### src/rtl/vga_intr_pkg.sv
// Shared register offsets, AXI response codes and byte-strobe helper for the
// VGA buffer interrupt controller.
package vga_intr_pkg;

  localparam logic [4:0] GIER_OFS = 5'h00;
  localparam logic [4:0] IER_OFS  = 5'h04;
  localparam logic [4:0] ISR_OFS  = 5'h08;
  localparam logic [4:0] IAR_OFS  = 5'h0C;
  localparam logic [4:0] IPR_OFS  = 5'h10;

  typedef enum logic [1:0] {
    OKAY   = 2'b00,
    EXOKAY = 2'b01,
    SLVERR = 2'b10,
    DECERR = 2'b11
  } axi_resp_t;

  function automatic logic [31:0] apply_wstrb(input logic [31:0] old_val,
                                              input logic [31:0] wdata,
                                              input logic [3:0]  wstrb);
    logic [31:0] v;
    v = old_val;
    for (int b = 0; b < 4; b++) begin
      if (wstrb[b]) v[8*b +: 8] = wdata[8*b +: 8];
    end
    return v;
  endfunction

endpackage

### src/rtl/vga_intr_src_edge.sv
// Per-source rising-edge detector feeding a sticky status latch; a new edge
// beats a simultaneous clear so no event is lost.
module vga_intr_src_edge #(
  parameter int N = 1
) (
  input  logic         clk,
  input  logic         rst_n,
  input  logic [N-1:0] i_src,
  input  logic [N-1:0] i_clear,
  output logic [N-1:0] o_status
);

  logic [N-1:0] r_src_q;
  logic [N-1:0] r_status;
  logic [N-1:0] w_event;

  assign w_event  = i_src & ~r_src_q;
  assign o_status = r_status;

  always_ff @(posedge clk or negedge rst_n) begin
    if (!rst_n) begin
      r_src_q  <= '0;
      r_status <= '0;
    end else begin
      r_src_q  <= i_src;
      r_status <= (r_status & ~i_clear) | w_event;
    end
  end

endmodule

### src/rtl/vga_buffer_intr_ctrl.sv
// AXI4-Lite interrupt controller for the VGA buffer (GIER/IER/ISR/IAR/IPR).
// Define VGA_INTR_EDGE_IRQ_EN for a one-cycle irq pulse instead of a level.
module vga_buffer_intr_ctrl
  import vga_intr_pkg::*;
#(
  parameter int C_S_AXI_DATA_WIDTH = 32,
  parameter int C_S_AXI_ADDR_WIDTH = 5,
  parameter int C_NUM_OF_INTR      = 1,
  parameter int C_IRQ_ACTIVE_STATE = 1
) (
  input  logic                            ACLK,
  input  logic                            ARESETN,
  input  logic [C_NUM_OF_INTR-1:0]        intr_src,
  input  logic [C_S_AXI_ADDR_WIDTH-1:0]   S_AXI_AWADDR,
  input  logic [2:0]                      S_AXI_AWPROT,
  input  logic                            S_AXI_AWVALID,
  output logic                            S_AXI_AWREADY,
  input  logic [C_S_AXI_DATA_WIDTH-1:0]   S_AXI_WDATA,
  input  logic [C_S_AXI_DATA_WIDTH/8-1:0] S_AXI_WSTRB,
  input  logic                            S_AXI_WVALID,
  output logic                            S_AXI_WREADY,
  output logic [1:0]                      S_AXI_BRESP,
  output logic                            S_AXI_BVALID,
  input  logic                            S_AXI_BREADY,
  input  logic [C_S_AXI_ADDR_WIDTH-1:0]   S_AXI_ARADDR,
  input  logic [2:0]                      S_AXI_ARPROT,
  input  logic                            S_AXI_ARVALID,
  output logic                            S_AXI_ARREADY,
  output logic [C_S_AXI_DATA_WIDTH-1:0]   S_AXI_RDATA,
  output logic [1:0]                      S_AXI_RRESP,
  output logic                            S_AXI_RVALID,
  input  logic                            S_AXI_RREADY,
  output logic                            irq
);

  localparam int   N         = C_NUM_OF_INTR;
  localparam logic LP_IRQ_ON = (C_IRQ_ACTIVE_STATE != 0);

  logic          r_aw_held, r_w_held;
  logic [2:0]    r_aw_word;
  logic [31:0]   r_wdata;
  logic [3:0]    r_wstrb;
  logic          r_bvalid, r_rvalid;
  logic [31:0]   r_rdata;
  logic          r_gier;
  logic [N-1:0]  r_ier;
  logic          r_irq;

  logic          w_wr_en, w_agg, w_unused;
  logic [31:0]   w_wr_bits, w_ier_ext, w_ier_new, w_gier_new, w_rd_val;
  logic [N-1:0]  w_isr, w_ipr, w_iar_clear;

  assign S_AXI_AWREADY = ARESETN & ~r_aw_held & ~r_bvalid;
  assign S_AXI_WREADY  = ARESETN & ~r_w_held & ~r_bvalid;
  assign S_AXI_ARREADY = ARESETN & ~r_rvalid;
  assign S_AXI_BVALID  = r_bvalid;
  assign S_AXI_RVALID  = r_rvalid;
  assign S_AXI_RDATA   = r_rdata;
  assign S_AXI_BRESP   = OKAY;
  assign S_AXI_RRESP   = OKAY;

  // Register update happens in the one cycle where both AW and W are held.
  assign w_wr_en    = r_aw_held & r_w_held;
  assign w_wr_bits  = apply_wstrb(32'h0, r_wdata, r_wstrb);
  assign w_ier_new  = apply_wstrb(w_ier_ext, r_wdata, r_wstrb);
  assign w_gier_new = apply_wstrb({31'h0, r_gier}, r_wdata, r_wstrb);
  assign w_iar_clear = (w_wr_en && r_aw_word == IAR_OFS[4:2]) ? w_wr_bits[N-1:0] : '0;
  assign w_ipr = w_isr & r_ier;
  assign w_agg = r_gier & (|w_ipr);

  always_comb begin
    w_ier_ext        = '0;
    w_ier_ext[N-1:0] = r_ier;
  end

  always_ff @(posedge ACLK or negedge ARESETN) begin
    if (!ARESETN) begin
      r_aw_held <= 1'b0;
      r_w_held  <= 1'b0;
      r_aw_word <= '0;
      r_wdata   <= '0;
      r_wstrb   <= '0;
      r_bvalid  <= 1'b0;
    end else begin
      if (S_AXI_AWVALID && S_AXI_AWREADY) begin
        r_aw_held <= 1'b1;
        r_aw_word <= S_AXI_AWADDR[4:2];
      end
      if (S_AXI_WVALID && S_AXI_WREADY) begin
        r_w_held <= 1'b1;
        r_wdata  <= S_AXI_WDATA;
        r_wstrb  <= S_AXI_WSTRB;
      end
      if (w_wr_en) begin
        r_aw_held <= 1'b0;
        r_w_held  <= 1'b0;
        r_bvalid  <= 1'b1;
      end else if (r_bvalid && S_AXI_BREADY) begin
        r_bvalid <= 1'b0;
      end
    end
  end

  always_ff @(posedge ACLK or negedge ARESETN) begin
    if (!ARESETN) begin
      r_gier <= 1'b0;
      r_ier  <= '0;
    end else if (w_wr_en) begin
      case (r_aw_word)
        GIER_OFS[4:2]: r_gier <= w_gier_new[0];
        IER_OFS[4:2]:  r_ier  <= w_ier_new[N-1:0];
        default: ;
      endcase
    end
  end

  vga_intr_src_edge #(.N(N)) u_src_edge (
    .clk      (ACLK),
    .rst_n    (ARESETN),
    .i_src    (intr_src),
    .i_clear  (w_iar_clear),
    .o_status (w_isr)
  );

  always_comb begin
    w_rd_val = '0;
    case (S_AXI_ARADDR[4:2])
      GIER_OFS[4:2]: w_rd_val[0]     = r_gier;
      IER_OFS[4:2]:  w_rd_val[N-1:0] = r_ier;
      ISR_OFS[4:2]:  w_rd_val[N-1:0] = w_isr;
      IPR_OFS[4:2]:  w_rd_val[N-1:0] = w_ipr;
      default: ;
    endcase
  end

  always_ff @(posedge ACLK or negedge ARESETN) begin
    if (!ARESETN) begin
      r_rvalid <= 1'b0;
      r_rdata  <= '0;
    end else if (S_AXI_ARVALID && S_AXI_ARREADY) begin
      r_rvalid <= 1'b1;
      r_rdata  <= w_rd_val;
    end else if (r_rvalid && S_AXI_RREADY) begin
      r_rvalid <= 1'b0;
    end
  end

`ifdef VGA_INTR_EDGE_IRQ_EN
  logic r_agg_q;
  always_ff @(posedge ACLK or negedge ARESETN) begin
    if (!ARESETN) begin
      r_agg_q <= 1'b0;
      r_irq   <= 1'b0;
    end else begin
      r_agg_q <= w_agg;
      r_irq   <= w_agg & ~r_agg_q;
    end
  end
`else
  always_ff @(posedge ACLK or negedge ARESETN) begin
    if (!ARESETN) r_irq <= 1'b0;
    else          r_irq <= w_agg;
  end
`endif

  assign irq = r_irq ? LP_IRQ_ON : ~LP_IRQ_ON;

  assign w_unused = ^{S_AXI_AWPROT, S_AXI_ARPROT, S_AXI_AWADDR[1:0], S_AXI_ARADDR[1:0],
                      w_wr_bits, w_ier_new, w_gier_new};

endmodule
### config.mk
export PLATFORM = ihp-sg13g2
export DESIGN_NAME = vga_buffer_intr_ctrl
export DESIGN_NICKNAME = d
export VERILOG_FILES = /design/src/rtl/vga_intr_pkg.sv /design/src/rtl/vga_intr_src_edge.sv /design/src/rtl/vga_buffer_intr_ctrl.sv
export SDC_FILE = /design/constraint.sdc
export NUM_CORES = 1
export LEC_CHECK = 0
export ABC_AREA = 1
export BUFFER_PORTS_ARGS = -buffer_cell sg13g2_buf_2
export CAP_MARGIN = 25
export CORE_MARGIN = 20
export CORE_UTILIZATION = 37
export DETAILED_ROUTE_END_ITERATION = 6
export PLACE_DENSITY = 0.86
export RECOVER_POWER = 25
export SETUP_SLACK_MARGIN = 0.05
export SYNTH_ARGS = -nofsm -noshare
export SYNTH_HDL_FRONTEND = slang
export SYNTH_HIERARCHICAL = 1
export SYNTH_SLANG_ARGS = --single-unit
export TNS_END_PERCENT = 30
### constraint.sdc
create_clock -name ACLK -period 0.83 [get_ports ACLK]
set_input_delay 0.083 -clock ACLK [delete_from_list [all_inputs] [get_ports ACLK]]
set_output_delay 0.083 -clock ACLK [all_outputs]
set_load 0.02 [all_outputs]
Word level (Yosys, flattened, before mapping)
Index checks and enable logic that the tools add are counted.
- eq/ne operators: 5
- reductions and logical operators: 14
- bitwise gates (word level): 17
- mux-type cells: 12
- operators with widths (cell ; number):
    $mux 1 ; 11
    $and 1x1->1 ; 10
    $reduce_bool 2->1 ; 4
    $eq 3x1->1 const B ; 2
    $eq 3x2->1 const B ; 2
    $logic_and 1x1->1 ; 6
    $logic_not 3->1 ; 2
    $not 1->1 ; 6
    $reduce_and 3->1 ; 2
    $pmux 1 s4 ; 1
    $eq 3x3->1 const B ; 1
    $or 1x1->1 ; 1
- output and inout bits: 42
- input port bits: 60
- word-level logic and storage cells: 61
- register bits after elaboration: 15

Logic depth before layout (Yosys ltp)
Gate-level depths: netlist of run 1.
- depth after elaboration: 6
- mapped depth: 7
- mapped depth without buffers: 7

Modules after synthesis
The synthesis of run 1 kept the hierarchy.
- by module, submodules not included (module ; instances ; area an instance (µm²) ; cells an instance ; seq. area each (µm²)):
    vga_buffer_intr_ctrl ; 1 ; 1398.9 ; 112 ; 636.9
    vga_intr_src_edge ; 1 ; 145.2 ; 7 ; 98.0

Worst setup path before layout of run 1
No wires, ideal clock.
- path type: flip-flop to flip-flop
- from: register r_bvalid (netlist: S_AXI_BVALID)
- to: register r_aw_word[0]
- required time: 0.707 ns
- path buffers: 0
- stages on the path, launching flop included: 5
- data arrival time: 0.666 ns
- clock period less this slack: 0.789 ns
- setup time: 0.123 ns
- slack: 0.041 ns
- path through: dfrbpq_1 nor3_2 nand2_2 nor2_1 a21oi_1
- longest elaborated chain between the ends: 3
- RTL lines (element ; RTL line ; text):
    start, declared ; vga_buffer_intr_ctrl.sv:43 ; logic r_bvalid, r_rvalid;
    start signal, assigned ; vga_buffer_intr_ctrl.sv:83 ; r_bvalid <= 1'b0;
    start signal, assigned ; vga_buffer_intr_ctrl.sv:97 ; r_bvalid <= 1'b1;
    start signal, assigned ; vga_buffer_intr_ctrl.sv:99 ; r_bvalid <= 1'b0;
    $not 1->1 ; vga_buffer_intr_ctrl.sv:53 ; assign S_AXI_AWREADY = ARESETN & ~r_aw_held & ~r_bvalid;
    $and 1x1->1 ; vga_buffer_intr_ctrl.sv:53 ;
    named net S_AXI_AWREADY ; vga_buffer_intr_ctrl.sv:17 ; output logic S_AXI_AWREADY,
    $logic_and 1x1->1 ; vga_buffer_intr_ctrl.sv:85 ; if (S_AXI_AWVALID && S_AXI_AWREADY) begin
    end signal, assigned ; vga_buffer_intr_ctrl.sv:87 ; r_aw_word <= S_AXI_AWADDR[4:2];
    end, declared ; vga_buffer_intr_ctrl.sv:40 ; logic [2:0] r_aw_word;
The timed path passes the listed nets, and every way through them passes these cells.
A chain may end at the register's enable or synchronous reset.

Worst setup path after layout of run 1
- from: register r_aw_held
- to: register u_src_edge.r_status (netlist: u_src_edge/o_status)
- longest elaborated chain between the ends: 6
- RTL lines (element ; RTL line ; text):
    start, declared ; vga_buffer_intr_ctrl.sv:39 ; logic r_aw_held, r_w_held;
    start signal, assigned ; vga_buffer_intr_ctrl.sv:78 ; r_aw_held <= 1'b0;
    start signal, assigned ; vga_buffer_intr_ctrl.sv:86 ; r_aw_held <= 1'b1;
    start signal, assigned ; vga_buffer_intr_ctrl.sv:95 ; r_aw_held <= 1'b0;
    $and 1x1->1 ; vga_buffer_intr_ctrl.sv:63 ; assign w_wr_en = r_aw_held & r_w_held;
    $logic_and 1x1->1 ; vga_buffer_intr_ctrl.sv:67 ; assign w_iar_clear = (w_wr_en && r_aw_word == IAR_OFS[4:2]) ? w_wr_bits[N-1:0] : '0;
    $mux 1 ; vga_buffer_intr_ctrl.sv:67 ;
    named net w_iar_clear ; vga_buffer_intr_ctrl.sv:51 ; logic [N-1:0] w_isr, w_ipr, w_iar_clear;
    $not 1->1 ; vga_intr_src_edge.sv:26 ; r_status <= (r_status & ~i_clear) | w_event;
    $and 1x1->1 ; vga_intr_src_edge.sv:26 ;
    $or 1x1->1 ; vga_intr_src_edge.sv:26 ;
    end signal, assigned ; vga_intr_src_edge.sv:26 ;
    end, declared ; vga_intr_src_edge.sv:14 ; logic [N-1:0] r_status;
The timed path passes the listed nets, and every way through them passes these cells.

==> results.md, run 1 <==
* Status: finished, final reports clean
* Setup-failing EPs final at 0
* Antenna violations before repair at 0
* N_taps at 0
* Most common cell after layout, fill and taps aside: tielo
* Least-Margin Pin Slew at about 0.19 ns
* Number of placed cells counting well taps at about 140
* Top cell type by total area after synthesis: dfrbpq_1
* Syn Inst Count at ~120
* CTS Buffer Depth at 2
* CP peak stage delay at 0.22 ns
* Largest register FFs at 3
* Worst-path maximum fanout at 3
* Area Growth Syn to Fin at 21.4%
* NumNets Final at 216
* R2R depth at 7
* DR WL/cell at 22.5 microns
* Critical R2R Launch: r_aw_held$_DFFE_PN0P_
* Number of core rows at 16
* IO Port Bufs at 22
* CP required at about 0.89 ns
* Crit path capture: u_src_edge/o_status$_DFF_PN0_
* First-pass GRT wire length at around 5000 microns
* Largest net degree at the start of global routing at 8
* P_leak at about 0.13 uW
* GR Overflow Total at 0
* Most frequent cells in the layout: 35 x tielo, 27 x buf_2, 17 x nand2_1, 16 x inv_1, 12 x dfrbpq_1
* # clock sinks at 15
* Area of the die at around 11000 sq um
* Register-to-register setup slack at between 0.03 and 0.04 ns
* Fill count at 251
* Element type at the critical path start: flop
* Worst Clk Skew at 0.00649 ns
* Clk Latency, worst-skew pair at 0.17 ns
* Total core area at between 3000 and 4000 sq um
* I/O pin count at between 100 and 150
* Routed Antenna Nets at 0
* Placer Congestion at 0.533
* Crit. path cell count at 7
* Total wire length at about 3500 microns
* Critical R2R Capture: u_src_edge/o_status$_DFF_PN0_
* Avg Inst Size Synth at around 13 sq um
* Pins over their fanout limit at 0
* Critical path startpoint: r_aw_held$_DFFE_PN0P_
* Hold/Removal Path Class: input pin to flop
* Vias in the first global route at about 700
* Largest Register: r_aw_word
* Setup crit end kind: flop
* Iteration-0 DRC Markers at 75
* CP Buf/Inv Count at 1
* Total negative setup slack at 0 ns
* CTS Buf Count at 5
* Post-synthesis cell type count at 16
* Pwr Total at approximately 2300 uW
* DR vias/cell at roughly 4.3
* CTS H-tree lvls at 2
* CP max-delay cell: dfrbpq_2
* Max Transition Viols Final at 0
* Tot GR Track Use at 4.43%
* DRC viols at 0
* #FFs+latches synth at 15
* Fmax achieved at between 1000 and 1500 MHz
* WS Path Type: flop to flop
* Cell Pwr Density at ~1200 nW/um^2
* Rel. slew slack at around 90%
* Final worst path period share at a little over nine tenths
* Die Wd at ~100 microns
* Fraction of layout cells with a size suffix above 1 at between 20% and 30%
* Largest cells by area after synthesis: dfrbpq_1 48%, buf_1 16%, nand2_1 8.0%
* Via count at about 670
* YS warnings at 4
* HPWL Detailed at approximately 2900 microns
* Data arrival time of the critical path at between 0.8 and 0.9 ns
* Footprint of the multi-input gates at around 450 sq um
* Clk slew on worst S/H paths at approximately 0.050 ns
* Post-synthesis instance area at between 1500 and 2000 sq um
* Starting Density at between 30 and 40%
* Crit-path leading delay family: simple AND/OR/NAND/NOR gates
* Final Hold Viols at 0
* Synth top area share at 47.6%
* Seq/Total Area, Yosys at about 48%
* Maximum VDD drop at roughly 0.014 V
* CTS tree: done
* Crit path cell chain: nand2_2 > nor2b_2 > nand3_1 > nor3_2 > inv_2 > nand2_2 > nand2_2
* Most used cell, CP: nand2_2
* Unrepaired setup endpoints after global routing: true
* TritonRoute pass-1 iters at 4
* Die Y at between 100 and 150 microns
* Post-layout util at 48.2%
* Antenna cells at 0
* Root Driver: buf_2
* Period minus WS final at about 0.8 ns
* Max-cap violations at 0
* Sequential Area at between 700 and 800 sq um
* Post-Layout Cell Count at roughly 160
[how the worst min path moves through the flow]
stage	start	endpoint	cells past startpoint
2_1_floorplan	intr_src	u_src_edge/r_src_q$_DFF_PN0_	0
3_3_place_gp	intr_src	u_src_edge/r_src_q$_DFF_PN0_	1
3_5_place_dp	intr_src	u_src_edge/r_src_q$_DFF_PN0_	1
4_1_cts	intr_src	u_src_edge/r_src_q$_DFF_PN0_	1
5_1_grt	S_AXI_RREADY	S_AXI_RVALID$_DFFE_PN0P_	2
6_report	S_AXI_BREADY	S_AXI_BVALID$_DFFE_PN0P_	2
[per-stage QoR]
step	setup WS [ns]	area, sq um	hold slack, ns
3_3_place_gp	0.0675	1770	0.186
6_report	0.0373	1870	0.0452
4_1_cts	0.0463	1830	0.0104
2_1_floorplan	0.0585	1790	0.115
5_1_grt	-0.0149	1870	0.0301
3_5_place_dp	0.0599	1770	0.187
[where the power goes]
part	switching (uW)	total (uW)	internal, uW
logic	371	587	216
registers	119	1430	1310
clock network	150	272	122
[logic make-up (layout without fill, tap and decap cells)]
family / Yosys count / count (layout) / share of synthesized area (%)
buffers and inverters: 53 / 55 / 23.4
DFF: 15 / 15 / 47.6
AOI/OAI and AO/OA: 11 / 11 / 6.46
other: 1 / 35 / 0.470
and+or+nand+nor: 39 / 39 / 22.1
[layout make-up]
class	count	share of cell area (%)
sequential	15	39.5
inverter	18	5.71
timing repair buffer	31	14.6
clock buffer	5	2.42
multi-input combinational	50	23.9
clock inverter	1	0.290
tie	35	13.6
[cells in the mapped netlist, drive strengths merged]
library cell	count
nor3	3
dfrbpq	15
o21ai	9
a21oi	2
tielo	1
nor2	8
nand2	23
inv	18
nor2b	1
nand3	4
buf	35
[layer usage]
layer   share of wire, %  up-vias  wire [microns]  global-route usage (%)
Metal1                 -      372               -                       -
Metal2                62      281            2160                    13.0
Metal3                36       19            1240                    5.79
Metal4               2.4        0              83                       0
Metal5                 0        -               0                       0
[timing repair]
action	in CTS	in global routing
hold endpoints to repair	0	1
pin swaps	1	3
setup buffers	1	3
setup endpoints to repair	2	7
resized for setup	2	3
hold buffers	0	1
No activity file was read; power rests on OpenSTA's default activity.
==> run 2, diff against run 1 <==
Settings changed: ABC_AREA 1 to 0, CORE_UTILIZATION 37 to 36.
==> results.md, run 2 <==
* Synth top area share at 50.1% (was 47.6%)
* Clk slew on worst S/H paths at 0.05 ns (about the same)
* Final Hold Viols at 0 (unchanged)
* Setup crit end kind: flop (unchanged)
* Post-synthesis instance area at 1470 sq um (was 1540 sq um)
* # clock sinks at 15 (unchanged)
* Post-synthesis cell type count at 21 (was 16)
* I/O pin count at 102 (unchanged)
* Hold/Removal Path Class: input pin to flop (unchanged)
* TritonRoute pass-1 iters at 4 (unchanged)
* Clk Latency, worst-skew pair at 0.18 ns (was 0.17 ns)
* Most used DFF post-synth: dfrbpq_1 (unchanged)
* Total core area at 3830 sq um (was 3890 sq um)
* Wl on Metal2 at 1500 microns (was 2160 microns)
* P_leak at 0.131 uW (about the same)
* Period minus WS final at 0.787 ns (was 0.793 ns)
* Worst-path maximum fanout at 3 (unchanged)
* DR WL/cell at 23.4 microns (was 22.5 microns)
* Most common cell after layout, fill and taps aside: tielo (unchanged)
* N_taps at 0 (unchanged)
* Largest net degree at the start of global routing at 9 (was 8)
* Setup-failing EPs final at 0 (unchanged)
* Antenna violations before repair at 0 (unchanged)
* Pwr Total at 2320 uW (was 2290 uW)
* Rel. slew slack at 91.2% (was 92.6%)
* Pins over their fanout limit at 0 (unchanged)
* Largest Register: r_aw_word (unchanged)
* Avg Inst Size Synth at 15.8 sq um (was 13.0 sq um)
* Area Growth Syn to Fin at 22.2% (was 21.4%)
* Number of core rows at 16 (unchanged)
* Tot GR Track Use at 4.01% (was 4.43%)
* CP peak stage delay at 0.21 ns (was 0.22 ns)
* Largest register FFs at 3 (unchanged)
* Max-cap violations at 0 (unchanged)
* Starting Density at 38.3% (was 39.7%)
* Metal4 wire len at 31 microns (was 83 microns)
* YS warnings at 4 (unchanged)
* HPWL Detailed at 2550 microns (was 2920 microns)
* CP required at 0.90 ns (was 0.89 ns)
* NumNets Final at 187 (was 216)
* Most common cell in the netlist: buf_1 (unchanged)
* Cell Pwr Density at 1300 nW/um^2 (was 1220 nW/um^2)
* CTS H-tree lvls at 2 (unchanged)
* Top cell type by total area after synthesis: dfrbpq_1 (unchanged)
* GR Overflow Total at 0 (unchanged)
* Unrepaired setup endpoints after global routing: true (unchanged)
* Total wire length at 3000 microns (was 3490 microns)
* Routed Antenna Nets at 0 (unchanged)
* Least-Margin Pin Slew at 0.220 ns (was 0.185 ns)
* Antenna cells at 0 (unchanged)
* CP Buf/Inv Count at 0 (was 1)
* Root Driver: buf_2 (unchanged)
* Element type at the critical path start: flop (unchanged)
* Vias in the first global route at 645 (was 696)
* Crit-path leading delay family: simple AND/OR/NAND/NOR gates (unchanged)
* Commonest cells in the netlist: 35 x buf_1, 15 x dfrbpq_1, 8 x mux2_1, 6 x inv_1, 6 x nand2b_1 (was 35 x buf_1, 17 x nand2_1, 15 x dfrbpq_1, 15 x inv_1, 9 x o21ai_1)
* Most frequent cells in the layout: 35 x tielo, 27 x buf_2, 13 x dfrbpq_1, 8 x mux2_1 (was 35 x tielo, 27 x buf_2, 17 x nand2_1, 16 x inv_1, 12 x dfrbpq_1)
* Fraction of layout cells with a size suffix above 1 at 28.9% (was 28.4%)
* Fill count at 252 (was 251)
* Max Transition Viols Final at 0 (unchanged)
* Seq/Total Area, Yosys at 50.1% (was 47.6%)
* WS Path Type: flop to flop (unchanged)
* CTS Buffer Depth at 2 (unchanged)
* IO Port Bufs at 22 (unchanged)
* Maximum VDD drop at 0.00995 V (was 0.0140 V)
* #FFs+latches synth at 15 (unchanged)
* Die Y at 104 microns (was 105 microns)
* Crit path cell chain: nand2_2 > nor3_2 > and3_1 > mux2_1 (was nand2_2 > nor2b_2 > nand3_1 > nor3_2 > inv_2 > nand2_2 > nand2_2)
* Placer Congestion at 0.570 (was 0.533)
* First-pass GRT wire length at 4400 microns (was 4970 microns)
* DR vias/cell at 4.30 (was 4.34)
* CTS Buf Count at 5 (unchanged)
* Status: finished, final reports clean (unchanged)
* Largest cells by area after synthesis: dfrbpq_1 50%, buf_1 17%, mux2_1 9.9% (was dfrbpq_1 48%, buf_1 16%, nand2_1 8.0%)
* Fmax achieved at 1270 MHz (was 1260 MHz)
* Data arrival time of the critical path at 0.86 ns (was 0.85 ns)
* Area of the die at 10800 sq um (was 10900 sq um)
* DRC viols at 0 (unchanged)
* Total negative setup slack at 0 ns (unchanged)
* Syn Inst Count at 93 (was 119)
* Via count at 551 (was 672)
* Final worst path period share at 94.8% (was 95.5%)
* CP max-delay cell: dfrbpq_1 (was dfrbpq_2)
* Iteration-0 DRC Markers at 12 (was 75)
* CTS tree: done (unchanged)
* Worst Clk Skew at 0.00915 ns (was 0.00649 ns)
* Die Wd at 104 microns (was 105 microns)
* Metal3 wire length at 1470 microns (was 1240 microns)
-- run 2: cell types whose count changed after synthesis, moves of 5 or more --
cell	change
nand2_1	-16
inv_1	-9
mux2_1	+8
nand2b_1	+6
nor2_1	-6
o21ai_1	-6
nand2_2	-5
-- run 2: layout make-up --
cell class                      instances  area [sq um]  share of cell area, %
Sequential cell                        15           738                   41.2
Multi-Input combinational cell         36           448                   25.0
Tie cell                               35           254                   14.2
Timing Repair Buffer                   28           252                   14.1
Clock buffer                            7          59.9                   3.34
Inverter                                6          32.7                   1.82
Clock inverter                          1          5.44                  0.304
-- run 2: worst paths after layout --
path	from	endpoint	slack (ns)	cells past startpoint
worst max-delay path	r_w_held$_DFFE_PN0P_	r_ier$_DFFE_PN0P_	0.04	4
worst min-delay path	S_AXI_RREADY	S_AXI_RVALID$_DFFE_PN0P_	0.04	2
worst max register to register	r_w_held$_DFFE_PN0P_	r_ier$_DFFE_PN0P_	0.04	4
worst min register to register	u_src_edge/r_src_q$_DFF_PN0_	u_src_edge/o_status$_DFF_PN0_	0.31	2
max in group asynchronous	ARESETN	r_aw_word[0]$_DFFE_PN0P_	0.44	2
min in group asynchronous	ARESETN	S_AXI_RVALID$_DFFE_PN0P_	0.10	1
-- run 2: metal layers --
| layer | GRT usage [%] | vias up | share of wire (%) |
|---|---|---|---|
| Metal3 | 6.93 | 6 | 49 |
| Metal4 | 0 | 0 | 1.0 |
| Metal1 | - | 307 | - |
| Metal2 | 9.43 | 238 | 50 |
| Metal5 | 0 | - | 0 |
-- run 2: kinds of logic after synthesis --
| logic type | share of synthesized area (%) |
|---|---|
| buffers and inverters | 19.6 |
| AND/OR/NAND/NOR | 17.1 |
| other | 0.495 |
| flip-flops | 50.1 |
| multiplexers | 9.90 |
| AO/OA/AOI/OAI | 2.85 |
-- run 2: power by group --
group          total (uW)  internal [uW]  switching [uW]
registers            1450           1330             118
clock network         312            149             163
logic                 564            277             287
total                2320           1750             568
-- run 2: repair_timing --
item | in CTS | in global routing
setup buffers | 1 | 0
endpoints found under the hold margin | 1 | 0
hold buffers | 1 | 0
setup endpoints to repair | 5 | 10
gates resized for setup | 1 | 1
pin swaps | 2 | 1
-- run 2: metrics by stage --
step	cell area [sq um]	cells	utilization, %	worst slack, ns	hold WS (ns)
floorplan	1710	127	-	-0.0301	0.115
global placement	1690	118	44.1	0.0505	0.182
detailed placement	1690	118	44.1	0.0410	0.184
CTS	1790	128	46.7	0.0441	0.0299
global route	1790	128	46.7	0.00825	0.0271
finish	1790	128	46.7	0.0432	0.0355
==> run 3, diff against run 2 <==
Settings changed: GPL_TIMING_DRIVEN set to 0.
==> results.md, run 3 (synthesized netlist as in run 2, its figures left out) <==
* Die Wd at 104 microns (unchanged)
* Area Growth Syn to Fin at 40.7% (was 22.2%)
* Area of the die at 10800 sq um (unchanged)
* Fraction of layout cells with a size suffix above 1 at 24.7% (was 28.9%)
* Max Transition Viols Final at 0 (unchanged)
* Clk Latency, worst-skew pair at 0.18 ns (about the same)
* Most common cell after layout, fill and taps aside: buf_1 (was tielo)
* Status: finished, final reports clean (unchanged)
* Worst hold margin at 0.0352 ns (was 0.0355 ns)
* Number of placed cells counting well taps at 151 (was 118)
* CTS tree: done (unchanged)
* WHS Path Cells at 2 (unchanged)
* Pins over their fanout limit at 0 (unchanged)
* Iteration-0 DRC Markers at 16 (was 12)
* HPWL Detailed at 2790 microns (was 2550 microns)
* Final Hold Viols at 0 (unchanged)
* Hold/Removal Path Class: input pin to flop (unchanged)
* Clk slew on worst S/H paths at 0.05 ns (about the same)
* Cell Pwr Density at 1150 nW/um^2 (was 1300 nW/um^2)
* Setup-failing EPs final at 0 (unchanged)
* Largest register FFs at 3 (unchanged)
* Crit path cell chain: nand2b_2 > nor2_2 > and2_2 > mux2_1 (was nand2_2 > nor3_2 > and3_1 > mux2_1)
* TritonRoute pass-1 iters at 3 (was 4)
* Antenna violations before repair at 0 (unchanged)
* Post-layout util at 53.8% (was 46.7%)
* Fin area at 2060 sq um (was 1790 sq um)
* PnR worst setup slack at 0.0474 ns (was 0.0432 ns)
* N_taps at 0 (unchanged)
* Fmax achieved at 1280 MHz (was 1270 MHz)
* # clock sinks at 15 (unchanged)
* Antenna cells at 0 (unchanged)
* I/O pin count at 102 (unchanged)
* CTS Buffer Depth at 2 (unchanged)
* DR vias/cell at 3.90 (was 4.30)
* Register-to-register setup slack at 0.05 ns (was 0.04 ns)
* Worst Clk Skew at 0.00401 ns (was 0.00915 ns)
* CP max-delay cell: dfrbpq_2 (was dfrbpq_1)
* CTS H-tree lvls at 2 (unchanged)
* Placed cell areas at 1930 sq um (was 1690 sq um)
* P_leak at 0.122 uW (was 0.131 uW)
* Maximum VDD drop at 0.00649 V (was 0.00995 V)
* Element type at the critical path start: flop (unchanged)
* Unrepaired setup endpoints after global routing: true (unchanged)
* Total wire length at 3310 microns (was 3000 microns)
* Data arrival time of the critical path at 0.85 ns (was 0.86 ns)
* Tot GR Track Use at 4.52% (was 4.01%)
* Most frequent cells in the layout: 39 x buf_1, 35 x tielo, 27 x buf_2, 12 x dfrbpq_1, 8 x mux2_1 (was 35 x tielo, 27 x buf_2, 13 x dfrbpq_1, 8 x mux2_1)
* NumNets Final at 221 (was 187)
* CP peak stage delay at 0.20 ns (was 0.21 ns)
* Total core area at 3830 sq um (unchanged)
* Via count at 631 (was 551)
* Least-Margin Pin Slew at 0.138 ns (was 0.220 ns)
* Largest Register: r_aw_word (unchanged)
* DR WL/cell at 20.4 microns (was 23.4 microns)
* Root Driver: buf_2 (unchanged)
* CTS Buf Count at 5 (unchanged)
* Number of core rows at 16 (unchanged)
* Routed Antenna Nets at 0 (unchanged)
* Starting Density at 38.3% (unchanged)
* Post-Layout Cell Count at 162 (was 128)
* Placer Congestion at 0.566 (was 0.570)
* Largest net degree at the start of global routing at 9 (unchanged)
* First-pass GRT wire length at 5070 microns (was 4400 microns)
* Rel. slew slack at 94.5% (was 91.2%)
* CP required at 0.90 ns (about the same)
* Max-cap violations at 0 (unchanged)
* Setup crit end kind: flop (unchanged)
* Fill count at 219 (was 252)
* R2R depth at 4 (unchanged)
* Worst-path maximum fanout at 4 (was 3)
* GR Overflow Total at 0 (unchanged)
* Period minus WS final at 0.783 ns (was 0.787 ns)
* IO Port Bufs at 22 (unchanged)
* Die Y at 104 microns (unchanged)
* Place WS at -0.414 ns (was 0.0410 ns)
* WS Path Type: flop to flop (unchanged)
* Final worst path period share at 94.3% (was 94.8%)
* Vias in the first global route at 739 (was 645)
* DRC viols at 0 (unchanged)
[run 3: cell type report]
type                            count  area (sq um)  area share, %
Sequential cell                    15           740           35.9
Multi-Input combinational cell     36           448           21.7
Timing Repair Buffer               27           269           13.0
Buffer                             35           254           12.3
Tie cell                           35           254           12.3
Clock buffer                        7          59.9           2.90
Inverter                            6          32.7           1.58
Clock inverter                      1          5.44          0.264
[run 3: worst paths after layout]
kind | start | to
max in group asynchronous | ARESETN | r_wdata[0]$_DFFE_PN0P_
min reg2reg | r_w_held$_DFFE_PN0P_ | S_AXI_BVALID$_DFFE_PN0P_
max | S_AXI_BVALID$_DFFE_PN0P_ | r_aw_word[0]$_DFFE_PN0P_
min in group asynchronous | ARESETN | u_src_edge/o_status$_DFF_PN0_
min | S_AXI_BREADY | S_AXI_BVALID$_DFFE_PN0P_
max reg2reg | S_AXI_BVALID$_DFFE_PN0P_ | r_aw_word[0]$_DFFE_PN0P_
[run 3: power by group]
group | switching (uW) | internal (uW)
sequential | 119 | 1330
clock | 169 | 150
combinational | 302 | 301
total | 589 | 1780
[run 3: worst max-delay path, delay by kind of cell (launching register included)]
kind,cells,cell delay (ns)
AND/OR/NAND/NOR,3,0.31
flip-flops,1,0.20
multiplexers,1,0.16
[run 3: layer usage]
metal	routed length (microns)	track usage, %	share of wire, %
Metal3	1570	8.04	47
Metal5	0	0	0
Metal4	0	0	0
Metal2	1740	10.3	53
[run 3: what timing repair did]
action                     CTS  global route
setup endpoints to repair   12            11
hold endpoints to repair     1             0
resized for setup            7             1
hold buffers                 1             0
pin swaps                    4             4
setup buffers                2             0
[run 3: metrics by stage]
| stage | total power [uW] | setup TNS, ns |
|---|---|---|
| finish | 2370 | 0 |
| global route | 2500 | -0.0410 |
| CTS | 2370 | 0 |
| detailed placement | 2020 | -3.15 |
| global placement | 1990 | -0.243 |
| floorplan | 1840 | -0.115 |
